===== config.mk =====
export PLATFORM = ihp-sg13g2
export DESIGN_NAME = led7_scan_driver
export DESIGN_NICKNAME = d
export VERILOG_FILES = /design/src/rtl/led7_pkg.sv /design/src/rtl/led7_hex_decode.sv /design/src/rtl/led7_scan_driver.sv
export SDC_FILE = /design/constraint.sdc
export NUM_CORES = 1
export LEC_CHECK = 0
export BUFFER_PORTS_ARGS = -buffer_cell sg13g2_buf_4
export CORE_MARGIN = 20
export CORE_UTILIZATION = 56
export CTS_CLUSTER_SIZE = 7
export DETAILED_ROUTE_END_ITERATION = 8
export PLACE_DENSITY = 0.79
export SYNTH_ARGS = -nofsm -noshare
export SYNTH_HDL_FRONTEND = slang
export SYNTH_SLANG_ARGS = --single-unit

===== constraint.sdc =====
create_clock -name ckht -period 1.3 [get_ports ckht]
set_input_delay 0.26 -clock ckht [delete_from_list [all_inputs] [get_ports ckht]]
set_output_delay 0.26 -clock ckht [all_outputs]
set_load 0.03 [all_outputs]

===== src/rtl/led7_pkg.sv =====
// Shared constants for the multiplexed 7-segment scan driver.
// Segment patterns are active-high, bit order {g,f,e,d,c,b,a}.
package led7_pkg;

  localparam logic [6:0] SEG_0   = 7'h3F;
  localparam logic [6:0] SEG_1   = 7'h06;
  localparam logic [6:0] SEG_2   = 7'h5B;
  localparam logic [6:0] SEG_3   = 7'h4F;
  localparam logic [6:0] SEG_4   = 7'h66;
  localparam logic [6:0] SEG_5   = 7'h6D;
  localparam logic [6:0] SEG_6   = 7'h7D;
  localparam logic [6:0] SEG_7   = 7'h07;
  localparam logic [6:0] SEG_8   = 7'h7F;
  localparam logic [6:0] SEG_9   = 7'h6F;
  localparam logic [6:0] SEG_A   = 7'h77;
  localparam logic [6:0] SEG_B   = 7'h7C;
  localparam logic [6:0] SEG_C   = 7'h39;
  localparam logic [6:0] SEG_D   = 7'h5E;
  localparam logic [6:0] SEG_E   = 7'h79;
  localparam logic [6:0] SEG_F   = 7'h71;
  localparam logic [6:0] SEG_OFF = 7'h00;

  // Bits needed to hold a digit index 0..n-1 (never less than one bit).
  function automatic int idx_width(input int n);
    return (n <= 2) ? 1 : $clog2(n);
  endfunction

endpackage


===== src/rtl/led7_hex_decode.sv =====
// Combinational hex nibble to active-high 7-segment pattern {g..a}.
module led7_hex_decode (
  input  logic [3:0] hex_i,
  output logic [6:0] seg_o
);
  import led7_pkg::*;

  // Standard 0-F glyphs, lower-case b and d so they differ from 8 and 0
  always_comb begin
    seg_o = SEG_OFF;
    case (hex_i)
      4'h0: seg_o = SEG_0;
      4'h1: seg_o = SEG_1;
      4'h2: seg_o = SEG_2;
      4'h3: seg_o = SEG_3;
      4'h4: seg_o = SEG_4;
      4'h5: seg_o = SEG_5;
      4'h6: seg_o = SEG_6;
      4'h7: seg_o = SEG_7;
      4'h8: seg_o = SEG_8;
      4'h9: seg_o = SEG_9;
      4'hA: seg_o = SEG_A;
      4'hB: seg_o = SEG_B;
      4'hC: seg_o = SEG_C;
      4'hD: seg_o = SEG_D;
      4'hE: seg_o = SEG_E;
      4'hF: seg_o = SEG_F;
      default: seg_o = SEG_OFF;
    endcase
  end

endmodule


===== src/rtl/led7_scan_driver.sv =====
// Multiplexed 7-segment scan driver. Inputs are snapshotted once per frame
// (at the wrap strobe) so a frame never mixes two counter values. Every digit
// change is followed by a guard interval with all anodes off to avoid ghosting.
// All state updates on the falling edge of ckht; outputs lag state by one edge.
module led7_scan_driver #(
  parameter int NUM_DIGITS     = 8,
  parameter int GUARD_CYC      = 16,
  parameter bit AN_ACTIVE_LOW  = 1'b1,
  parameter bit SEG_ACTIVE_LOW = 1'b1
) (
  input  logic                    ckht,
  input  logic                    rst_n,
  input  logic                    ena1khz,
  input  logic [4*NUM_DIGITS-1:0] digits,
  input  logic [NUM_DIGITS-1:0]   dp,
  input  logic [NUM_DIGITS-1:0]   blank,
  input  logic                    lzb,
  output logic [NUM_DIGITS-1:0]   an,
  output logic [6:0]              seg,
  output logic                    seg_dp,
  output logic [2:0]              scan_idx
);
  import led7_pkg::*;

  localparam int SW = idx_width(NUM_DIGITS);
  localparam int GW = (GUARD_CYC < 1) ? 1 : $clog2(GUARD_CYC + 1);
  localparam logic [SW-1:0] LAST     = SW'(NUM_DIGITS - 1);
  localparam logic [GW-1:0] GUARD_LD = GW'(GUARD_CYC);

  // scan position, guard countdown, first-load flag
  logic [SW-1:0] scan_q, scan_d;
  logic [GW-1:0] guard_q, guard_d;
  logic          load_pend_q, load_pend_d;

  // frame snapshot of the inputs
  logic [NUM_DIGITS-1:0][3:0] dig_sh_q, dig_sh_d;
  logic [NUM_DIGITS-1:0]      dp_sh_q, dp_sh_d;
  logic [NUM_DIGITS-1:0]      blank_sh_q, blank_sh_d;
  logic                       lzb_sh_q, lzb_sh_d;

  // output registers, already at board polarity
  logic [NUM_DIGITS-1:0] an_q, an_d;
  logic [6:0]            seg_q, seg_d;
  logic                  segdp_q, segdp_d;

  logic                  wrap;
  logic [NUM_DIGITS-1:0] lz_mask;
  logic [6:0]            hex_seg;
  logic [NUM_DIGITS-1:0] an_raw;
  logic [6:0]            seg_raw;
  logic                  dp_raw;
  logic                  dark;

  assign wrap = ena1khz && (scan_q == LAST);

  // Advance the scan on each strobe, run the guard down, capture a frame snapshot
  always_comb begin
    scan_d      = scan_q;
    guard_d     = guard_q;
    load_pend_d = 1'b0;
    dig_sh_d    = dig_sh_q;
    dp_sh_d     = dp_sh_q;
    blank_sh_d  = blank_sh_q;
    lzb_sh_d    = lzb_sh_q;

    if (load_pend_q || wrap) begin
      dig_sh_d   = digits;
      dp_sh_d    = dp;
      blank_sh_d = blank;
      lzb_sh_d   = lzb;
    end

    // a strobe during the guard still advances and restarts the guard
    if (ena1khz) begin
      scan_d  = (scan_q == LAST) ? '0 : scan_q + 1'b1;
      guard_d = GUARD_LD;
    end else if (guard_q != '0) begin
      guard_d = guard_q - 1'b1;
    end
  end

  // Leading-zero mask: digit i (i>0) blanks when it and every digit above are zero
  always_comb begin
    logic all_zero;
    all_zero = 1'b1;
    lz_mask  = '0;
    for (int i = NUM_DIGITS - 1; i >= 0; i--) begin
      all_zero   = all_zero && (dig_sh_q[i] == 4'h0);
      lz_mask[i] = lzb_sh_q && (i != 0) && all_zero;
    end
  end

  led7_hex_decode u_dec (
    .hex_i (dig_sh_q[scan_q]),
    .seg_o (hex_seg)
  );

  // Build the active-high view of the current digit, then flip to board polarity
  always_comb begin
    an_raw  = '0;
    seg_raw = SEG_OFF;
    dark    = blank_sh_q[scan_q] || lz_mask[scan_q];
    dp_raw  = dp_sh_q[scan_q] && !blank_sh_q[scan_q];
    if (guard_q == '0) an_raw[scan_q] = 1'b1;
    if (!dark) seg_raw = hex_seg;
    an_d    = an_raw ^ {NUM_DIGITS{AN_ACTIVE_LOW}};
    seg_d   = seg_raw ^ {7{SEG_ACTIVE_LOW}};
    segdp_d = dp_raw ^ SEG_ACTIVE_LOW;
  end

  // Scan and snapshot state; reset parks on digit 0 and forces a fresh load
  always_ff @(negedge ckht) begin
    if (!rst_n) begin
      scan_q      <= '0;
      guard_q     <= '0;
      load_pend_q <= 1'b1;
      dig_sh_q    <= '0;
      dp_sh_q     <= '0;
      blank_sh_q  <= '0;
      lzb_sh_q    <= 1'b0;
    end else begin
      scan_q      <= scan_d;
      guard_q     <= guard_d;
      load_pend_q <= load_pend_d;
      dig_sh_q    <= dig_sh_d;
      dp_sh_q     <= dp_sh_d;
      blank_sh_q  <= blank_sh_d;
      lzb_sh_q    <= lzb_sh_d;
    end
  end

  // Pin registers; reset drives everything to the inactive/unlit level
  always_ff @(negedge ckht) begin
    if (!rst_n) begin
      an_q    <= {NUM_DIGITS{AN_ACTIVE_LOW}};
      seg_q   <= {7{SEG_ACTIVE_LOW}};
      segdp_q <= SEG_ACTIVE_LOW;
    end else begin
      an_q    <= an_d;
      seg_q   <= seg_d;
      segdp_q <= segdp_d;
    end
  end

  assign an       = an_q;
  assign seg      = seg_q;
  assign seg_dp   = segdp_q;
  assign scan_idx = 3'(scan_q);

endmodule


After elaboration in Yosys (flattened, before gate mapping) --
Memory sizes are Yosys's and may differ from the RTL's. Index checks and enable logic that the tools add are counted.
Word-level totals: input bits 52, output and inout port bits 19, memories kept 1, word-level logic and storage cells 74, register bits after elaboration 74, memory bits (read-only) 112
Memory list:
- (no name shown) | depth 16, bits a word 7, read ports 1, clocked after memory_dff 0, wr ports 0, line led7_hex_decode.sv:11 | case (hex_i)
Cells by class: bitwise logic cells 4, magnitude comparators 2, multiplexer cells 16, equality and inequality tests 1, reduce and logical (&&, ||, !) cells 30, add/sub/neg operators 2
Operators with widths (count):
- 4-bit logical NOT | 7
- 1-bit logical AND | 16
- 4-bit binary-select mux with 3-bit select | 1
- 5-bit two-way mux | 2
- 1-bit binary-select mux with 3-bit select | 3
- 8-bit two-way mux | 1
- 8-bit inverter | 1
- 7-bit two-way mux | 1
- 7-bit inverter | 1
- 5-bit logical NOT | 1
- 1-bit two-way mux | 5
- 5-bit nonzero test | 1
- 5-bit by 1-bit subtractor with 5-bit output (second input constant) | 1
- 3-bit by 4-bit < comparator with 1-bit output (second input constant) | 1
- 4-bit two-way mux | 1
- 3-bit by 1-bit adder with 3-bit output (second input constant) | 1
- 1-bit demux with 3-bit select | 1
- 3-bit equality test (second input constant) | 1
- 3-bit by 1-bit greater-or-equal comparator with 1-bit output (second input constant) | 1
- 3-bit two-way mux | 1
- 1-bit logical OR | 2
- 1-bit inverter | 2
- 2-bit nonzero test | 1
- 2-bit OR reduction | 1
- 1-bit logical NOT | 1

Depth between registers and ports, before layout --
Gate-level depths: netlist of the first run.
depth in word-level cells 13, gate-level depth with buffers 9, depth with buffers taken out 6

Modules after synthesis --
From an unflattened synthesis of the first run, not the netlist that was laid out.
Second synthesis, totals: cells, all modules 368, area total of the unflattened synthesis 6878.3 um^2
By module, submodules not included:
- led7_scan_driver | instances 1, seq. area each 3625.2 um^2, area an instance 6493.7 um^2, cells an instance 334
- led7_hex_decode | instances 1, seq. area each 0.0 um^2, area an instance 384.6 um^2, cells an instance 34

==> results.yml, run 1 <==
run_status:
  status: "finished, violations left"
  violations: "fanout limit, setup timing"
worst_setup_path:
  critPathBufInv: 1
  slowest_stage: "dfrbpq_2"
  r2r_cells: 8
  cp_cell_sequence: "buf_8"
  r2r_start: "scan_idx[0]"
  cp_data_required_time_ns: 1.04
  worst-path-max-fanout: 2
  startpoint_type: "flop"
  criticalPathCategory: "flop to output pin"
  critPathCaptureType: "output pin"
  critPathMaxStageDelay_ns: 0.21
  critPathLaunch: "scan_idx[0]"
  crit_family: "flip-flops"
  arrival_ns: 1.29
  crit_cells: 1
timing:
  final.setup_skew_ns: 0.0231
  drv_fanout: 1
  finalMaxSlewViolations: 0
  worst_pin_slew_ns: 0.324
  hold_ws_ns: 0.301
  setup_viol: 76
  slew_headroom_pct: 87.1
  setup_ws_ns: -0.245
  rsz0062_at_grt: "yes"
  hold_viol: 0
routing:
  vias: 4166
  route.layer.metal2.wl_um: 10700
  drt-initial-drc-count: 392
  firstDrtPassIters: 4
  vias_per_cell: 6.19
  wl_per_cell_um: 30.2
  drc: 0
  antenna_left: 0
  wl_um: 20300
  metal3WireLength_um: 7380
  route.metal4.wl_um: 2150
synth:
  ys_types: 29
  synth-seq-cells: 74
  synth_top_area_share_pct: 53.5
  seq_area_frac_synth_pct: 53.5
  synthesis.instances: 389
  synth_ff_type: "dfrbpq_1"
  yosysTopAreaCell: "dfrbpq_1"
  syn-mean-instance-area_um2: 17.4
  yosysMostFrequentCell: "dfrbpq_1"
  synth_area_um2: 6770
  synth_common_cells: "74 x dfrbpq_1, 68 x nand2_1, 57 x a21oi_1, 55 x nand2b_1"
  yosysWarnings: 1
  synthTopCellsByArea: "dfrbpq_1 54%, a21oi_1 7.6%, nand2b_1 7.4%, nand2_1 7.3%, mux2_1 4.3%"
die:
  io_pins: 71
  core_area_um2: 11600
  die_h_um: 150
  rows: 28
  nWellTaps: 0
  start_util_pct: 58.5
  dieWidth_um: 150
  die_area_um2: 22500
run:
  drv_cap: 0
power_and_ir_drop:
  peakVddDrop_mv: 6.30
  cellLeakagePower_uw: 0.181
  finalPower_uw: 6500
  power.density_nw_per_um2: 606
clocking:
  cts_tree: "built"
  clock-root-buffer: "buf_4"
  clock_latency_ns: 0.35
  htree_levels: 4
  numCtsBuffers: 17
  clkSinkCount: 74
  clkSlewWorstSetupHoldPaths_ns: 0.05
  cts.path.max_buffers: 2
hold_path:
  hp-class: "flop to flop"
  hold_depth: 2
  worstHoldStart: "dig_sh_q[2]"
final_layout:
  drive_gt1_share_pct: 30.5
  instances_no_fill: 673
  fin_nets: 721
  antenna_cells_inserted: 0
  area_growth_pct: 58.4
global_routing:
  antenna_found_initial: 0
  grt-ovfl-total: 0
  grt_max_degree: 17
  grt_use_total_pct: 10.9
  grt_pass1_vias: 3745
  grt_pass1_wl_um: 26500
placed_design:
  routabilityCongestion: 0.526
  portBuffers: 70
  place_inst: 568
  place_hpwl_um: 10100
sequential cells by signal, summed over array words and instances, names as in the netlist:
signal	flops
seg_dp	1
guard_q	5
blank_sh_q	8
dig_sh_q	32
seg	7
lzb_sh_q	1
load_pend_q	1
an	8
dp_sh_q	8
scan_idx	3
final timing paths:
path | endpoint | slack [ns]
max reg2reg | seg[5] | -0.18
max | scan_idx[0] | -0.25
min reg2reg | dig_sh_q[2] | 0.30
min | dig_sh_q[2] | 0.30
layout by cell type, fill, tap and decap left out, drive strengths merged:
cell type | synthesis | final
tiehi | 1 | 74
inv | 4 | 83
mux4 | 6 | 6
o21ai | 7 | 7
mux2 | 16 | 16
xor2 | 1 | 1
nand2 | 68 | 68
nor3 | 8 | 8
and3 | 1 | 1
buf | 25 | 157
or4 | 1 | 1
a22oi | 3 | 3
nand2b | 55 | 55
and2 | 8 | 8
a221oi | 2 | 2
nor4 | 7 | 7
a21o | 3 | 3
nand3 | 9 | 9
or2 | 1 | 1
nor2 | 16 | 16
xnor2 | 3 | 3
a21oi | 57 | 57
dfrbpq | 74 | 74
nor2b | 13 | 13
per-layer routing:
layer	up-vias	share of wire [%]	GRT usage (%)
Metal2	1968	53	30.5
Metal3	312	36	14.4
Metal5	-	0.25	0
Metal1	1877	-	-
Metal4	9	11	0.625
logic make-up after synthesis:
kind of cell	synth area share [%]
simple gates	23.3
flops	53.5
compound gates	10.0
buf+inv	4.55
mux	7.66
xor+xnor	0.857
other cells	0.107
layout make-up:
type                       instances  area, um2
fill                             253        851
sequential                        74       3650
tie                               74        537
clock inverter                    80        435
timing repair buffer             140       2590
multi-input combinational        285       3080
inverter                           3       49.0
clock buffer                      17        392
what timing repair did:
item / 4_1_cts / 5_1_grt
setup buffers: 4 / 5
gates resized for setup: 76 / 59
pin swaps: 32 / 13
endpoints found under the setup margin: 73 / 80
hold buffers: 0 / 0
power breakdown:
group / internal (uW) / total (uW) / switching [uW]
logic: 519 / 935 / 416
clock network: 1130 / 2290 / 1160
registers: 3200 / 3280 / 73.9
through the flow:
stage / util (%) / instance area, um2 / setup WS [ns] / TNS, ns
6_report: 92.7 / 10700 / -0.245 / -10.17
5_1_grt: 92.7 / 10700 / -0.299 / -13.18
4_1_cts: 89.5 / 10400 / -0.239 / -8.02
3_5_place_dp: 75.5 / 8750 / -0.425 / -22.92
3_3_place_gp: 75.5 / 8750 / -0.400 / -21.72
2_1_floorplan: - / 7530 / -0.236 / -11.22
No activity file was read; power rests on OpenSTA's default activity.
==> inputs of run 2 (changes only) <==
- CORE_UTILIZATION: 56 -> 60
- PLACE_DENSITY: 0.79 -> 0.84
- clock period: 1.3 -> 1.96 ns (I/O delays scaled with it)
==> run 2 against run 1 <==
  * Total power is 38% lower
  * The flow still finishes with violations (fanout limit, setup timing)
  * Via count down 18%
  * Clock power down 38%
  * Register-to-register slack improved by 0.29 ns
  * Clock skew is 0.0049 ns higher
  * Critical path depth is the same
  * Combinational power down 50%
  * Clock-buffer cell count did not move
  * Largest cell class unchanged
  * Cell count down 3.7%
  * Worst hold slack got worse by 0.010 ns
  * Global-route usage shrank 1.3 points
==> results.yml, run 2 (synthesis results as in run 1) <==
run_status:
  status: "finished, violations left"
  violations: "fanout limit, setup timing"
power_and_ir_drop:
  power.density_nw_per_um2: 426
  peakVddDrop_mv: 9.13
  finalPower_uw: 4050
  cellLeakagePower_uw: 0.163
clocking:
  clkSlewWorstSetupHoldPaths_ns: 0.05
  clkSinkCount: 74
  numCtsBuffers: 17
  cts_tree: "built"
  clock-root-buffer: "buf_4"
  htree_levels: 4
  cts.path.max_buffers: 2
  clock_latency_ns: 0.34
worst_setup_path:
  cp_cell_sequence: "buf_8"
  startpoint_type: "flop"
  critPathBufInv: 1
  crit_family: "flip-flops"
  r2r_end: "seg[3]"
  ff2ff_setup_slack_ns: 0.11
  cp_data_required_time_ns: 1.57
  arrival_ns: 1.60
  slowest_stage: "dfrbpq_2"
  critPathMaxStageDelay_ns: 0.20
  worst-path-max-fanout: 1
  r2r_start: "scan_idx[2]"
  criticalPathCategory: "flop to output pin"
  r2r_cells: 10
  critPathCaptureType: "output pin"
hold_path:
  hp-class: "flop to flop"
  hold_depth: 2
  worstHoldStart: "dp_sh_q[5]"
  hold_end: "dp_sh_q[5]"
routing:
  drt-initial-drc-count: 236
  vias: 3428
  wl_um: 14500
  antenna_left: 0
  drc: 0
  firstDrtPassIters: 4
  wl_per_cell_um: 22.4
  vias_per_cell: 5.29
placed_design:
  routabilityCongestion: 0.513
  placed_cell_area_um2: 8470
  place_hpwl_um: 10300
  portBuffers: 70
die:
  die_h_um: 146
  die_area_um2: 21400
  start_util_pct: 62.6
  dieWidth_um: 146
  io_pins: 71
  nWellTaps: 0
  core_area_um2: 10800
  rows: 27
final_layout:
  antenna_cells_inserted: 0
  area_growth_pct: 40.3
  largest_reg_flops: 32
  largest_register: "dig_sh_q"
  postLayoutCoreUtil_pct: 87.8
  fin_nets: 696
  fin_area_um2: 9500
  layout_common_cells: "82 x inv_1, 74 x tiehi, 68 x nand2_1, 60 x dfrbpq_1, 56 x a21oi_1"
  mostFrequentLayoutCell: "inv_1"
  drive_gt1_share_pct: 20.2
timing:
  final.setup_skew_ns: 0.0280
  setup_ws_ns: -0.0324
  setup_viol: 14
  hold_ws_ns: 0.291
  hold_viol: 0
  slew_headroom_pct: 88.5
  rsz0062_at_grt: "yes"
  worst_pin_slew_ns: 0.289
  drv_fanout: 1
  finalMaxSlewViolations: 0
global_routing:
  grt_use_total_pct: 9.57
  grt_max_degree: 17
  grt_pass1_vias: 3458
  grt-ovfl-total: 0
  antenna_found_initial: 0
  grt_pass1_wl_um: 23200
run:
  drv_cap: 0
## run 2: how the worst max path moves through the flow
| stage | startpoint | endpoint | slack (ns) | cells after the start |
|---|---|---|---|---|
| floorplan | ena1khz | blank_sh_q[5] | -0.04 | 6 |
| global placement | ena1khz | dig_sh_q[8] | -0.17 | 7 |
| detailed placement | ena1khz | dig_sh_q[15] | -0.24 | 7 |
| CTS | scan_idx[0] | scan_idx[0] | -0.03 | 1 |
| global route | seg[2] | seg[2] | -0.08 | 1 |
| finish | seg[2] | seg[2] | -0.03 | 1 |
## run 2: final cells by class
type	instances	area (um2)
multi-input cells	285	2850
tie cells	74	537
fillers	364	1320
clock buffers	17	392
repair buffers	115	1620
flip-flops and latches	74	3650
inverters	3	18.1
clock inverters	80	435
## run 2: through the flow
stage / cells / setup WS, ns / TNS [ns]
final: 648 / -0.0324 / -0.118
after global routing: 648 / -0.0757 / -0.853
after CTS: 647 / -0.0262 / -0.311
after detailed placement: 550 / -0.240 / -8.95
after global placement: 549 / -0.174 / -7.28
after floorplan: 462 / -0.0381 / -1.26
## run 2: per-layer routing
layer / GRT usage [%] / wire length, um
Metal2: 26.6 / 8390
Metal3: 13.2 / 5580
Metal4: 0.194 / 496
Metal5: 0 / 44
## run 2: worst reg2reg max path, stage by stage, from the launching register on
cell,delay [ns]
dfrbpq_2,0.19
buf_1,0.07
buf_1,0.17
buf_1,0.20
nor2b_1,0.31
and2_1,0.15
a221oi_1,0.06
buf_1,0.18
buf_1,0.11
nor3_1,0.18
o21ai_1,0.11
## run 2: repair_timing
item,in CTS,in global routing
gates cloned,0,0
setup endpoints to repair,19,22
setup buffers,1,1
hold buffers,0,0
gates resized for setup,25,9
## run 2: power breakdown
group / internal (uW) / switching, uW / total [uW]
combinational: 249 / 220 / 469
clock: 744 / 668 / 1410
sequential: 2130 / 41.7 / 2170
==> inputs of run 3 (changes only) <==
--- a/config.mk
+++ b/config.mk
@@ -12,4 +12,5 @@
 export DETAILED_ROUTE_END_ITERATION = 8
 export PLACE_DENSITY = 0.84
+export RECOVER_POWER = 50
 export SYNTH_ARGS = -nofsm -noshare
 export SYNTH_HDL_FRONTEND = slang
==> constraint.sdc (replaced) <==
create_clock -name ckht -period 1.96 [get_ports ckht]
set_input_delay 0.392 -clock ckht [delete_from_list [all_inputs] [get_ports ckht]]
set_output_delay 0.392 -clock ckht [all_outputs]
set_load 0.005 [all_outputs]
==> run 3 against run 2 <==
  * The flow still finishes with violations (fanout limit, setup timing)
  * Cell area shrank 0.92%
  * Sequential share of layout area grew 0.37 points
  * Clock skew shrank 0.0068 ns
  * First-iteration DRC count shrank 17%
  * Cell count is the same
  * Critical path depth is the same
  * Utilization shrank 0.80 points
  * Critical endpoint is now seg[4]
  * Largest cell class unchanged
  * Largest power group unchanged
  * Highest routed layer is now Metal4
==> results.yml, run 3 (synthesis results as in run 1) <==
run_status:
  status: "finished, violations left"
  violations: "fanout limit, setup timing"
power_and_ir_drop:
  finalPower_uw: 4010
  cellLeakagePower_uw: 0.164
  peakVddDrop_mv: 4.23
  power.density_nw_per_um2: 426
final_layout:
  largest_reg_flops: 32
  antenna_cells_inserted: 0
  fin_nets: 696
  area_growth_pct: 39.0
  drive_gt1_share_pct: 18.7
  fillers: 374
  instances_no_fill: 648
  layout_common_cells: "82 x inv_1, 74 x tiehi, 68 x nand2_1, 59 x dfrbpq_1, 56 x a21oi_1"
  largest_register: "dig_sh_q"
  mostFrequentLayoutCell: "inv_1"
routing:
  drc: 0
  wl_per_cell_um: 22.9
  wl_um: 14800
  firstDrtPassIters: 4
  vias: 3469
  drt-initial-drc-count: 196
  vias_per_cell: 5.35
  antenna_left: 0
placed_design:
  portBuffers: 70
  routabilityCongestion: 0.518
  place_hpwl_um: 10300
  place_inst: 550
clocking:
  clkSinkCount: 74
  cts.path.max_buffers: 2
  cts_tree: "built"
  hold_buffers: 0
  clock_latency_ns: 0.34
  numCtsBuffers: 17
  clkSlewWorstSetupHoldPaths_ns: 0.04
  htree_levels: 4
  clock-root-buffer: "buf_4"
worst_setup_path:
  arrival_ns: 1.59
  cp_data_required_time_ns: 1.57
  cp_cell_sequence: "buf_8"
  startpoint_type: "flop"
  critPathMaxStageDelay_ns: 0.20
  r2r_start: "scan_idx[2]"
  criticalPathCategory: "flop to output pin"
  slowest_stage: "dfrbpq_1"
  r2r_end: "seg[3]"
  ff2ff_setup_slack_ns: 0.13
  critPathCapture: "seg[4]"
  critPathLaunch: "seg[4]"
  worst-path-max-fanout: 1
  r2r_cells: 10
  critPathBufInv: 1
  crit_cells: 1
  crit_family: "flip-flops"
  critPathCaptureType: "output pin"
hold_path:
  hold_depth: 2
  hp-class: "flop to flop"
die:
  io_pins: 71
  die_h_um: 146
  core_area_um2: 10800
  nWellTaps: 0
  die_area_um2: 21400
  start_util_pct: 62.6
  rows: 27
  dieWidth_um: 146
global_routing:
  grt_pass1_wl_um: 22500
  grt_max_degree: 17
  antenna_found_initial: 0
  grt-ovfl-total: 0
  grt_use_total_pct: 9.34
  grt_pass1_vias: 3423
timing:
  hold_viol: 0
  finalMaxSlewViolations: 0
  final.setup_skew_ns: 0.0212
  rsz0062_at_grt: "yes"
  setup_ws_ns: -0.0197
  drv_fanout: 1
  worst_pin_slew_ns: 0.380
  setup_viol: 8
  slew_headroom_pct: 84.9
run:
  drv_cap: 0
==> run 3: cell count changes in the layout (fill, tap and decap cells not counted) <==
cell / change
buf_1: +9
buf_2: -5
buf_8: -4
dfrbpq_1: -1
dfrbpq_2: +1
nor2b_1: +1
nor2b_2: -1
nor4_1: +1
nor4_2: -1
==> run 3: worst min path at each step <==
stage	from	to	slack, ns
final	dp_sh_q[5]	dp_sh_q[5]	0.30
after global routing	dp_sh_q[4]	dp_sh_q[4]	0.31
after floorplan	dp_sh_q[1]	dp_sh_q[1]	0.27
after detailed placement	blank_sh_q[5]	blank_sh_q[5]	0.29
after CTS	blank_sh_q[5]	blank_sh_q[5]	0.29
after global placement	dp_sh_q[6]	dp_sh_q[6]	0.28
==> run 3: final cells by class <==
class	instances	area (um2)	share of cell area, %
clock buffer	17	392	4.16
clock inverter	80	435	4.63
timing repair buffer	115	1540	16.4
inverter	3	18.1	0.193
sequential	74	3650	38.8
multi-input combinational	285	2840	30.1
tie	74	537	5.70
==> run 3: report_power, final <==
group          total [uW]  switching (uW)  internal, uW
clock                1410             668           744
sequential           2170            40.6          2130
combinational         433             194           239
total                4010             902          3110
==> run 3: worst reg2reg max path: cells and delay by family, from the launching register on <==
family          cells  stage delay, ns
buf+inv             5            0.70
simple gates        3            0.63
flops               1            0.19
compound gates      2            0.17
==> run 3: stage by stage <==
step	utilization [%]	area, um2	setup TNS, ns	setup slack (ns)	hold slack (ns)
floorplan	-	7450	-1.26	-0.0381	0.272
global placement	78.1	8450	-8.50	-0.201	0.280
detailed placement	78.1	8460	-10.09	-0.269	0.286
CTS	86.5	9360	-0.0462	-0.0131	0.293
global route	87.0	9410	-0.887	-0.0666	0.314
finish	87.0	9410	-0.0617	-0.0197	0.295
==> run 3: repair_timing <==
| item | 4_1_cts | 5_1_grt |
|---|---|---|
| gates cloned | 0 | 0 |
| setup buffers | 2 | 0 |
| endpoints found under the setup margin | 13 | 19 |
| gates resized for setup | 12 | 20 |
==> run 3: metal layers <==
metal	share of wire [%]	vias to the layer above	track usage, %	wire (um)
Metal1	-	1815	-	-
Metal2	58	1531	26.1	8540
Metal3	36	123	12.4	5400
Metal4	6.1	0	0.690	902
Metal5	0	-	0	0
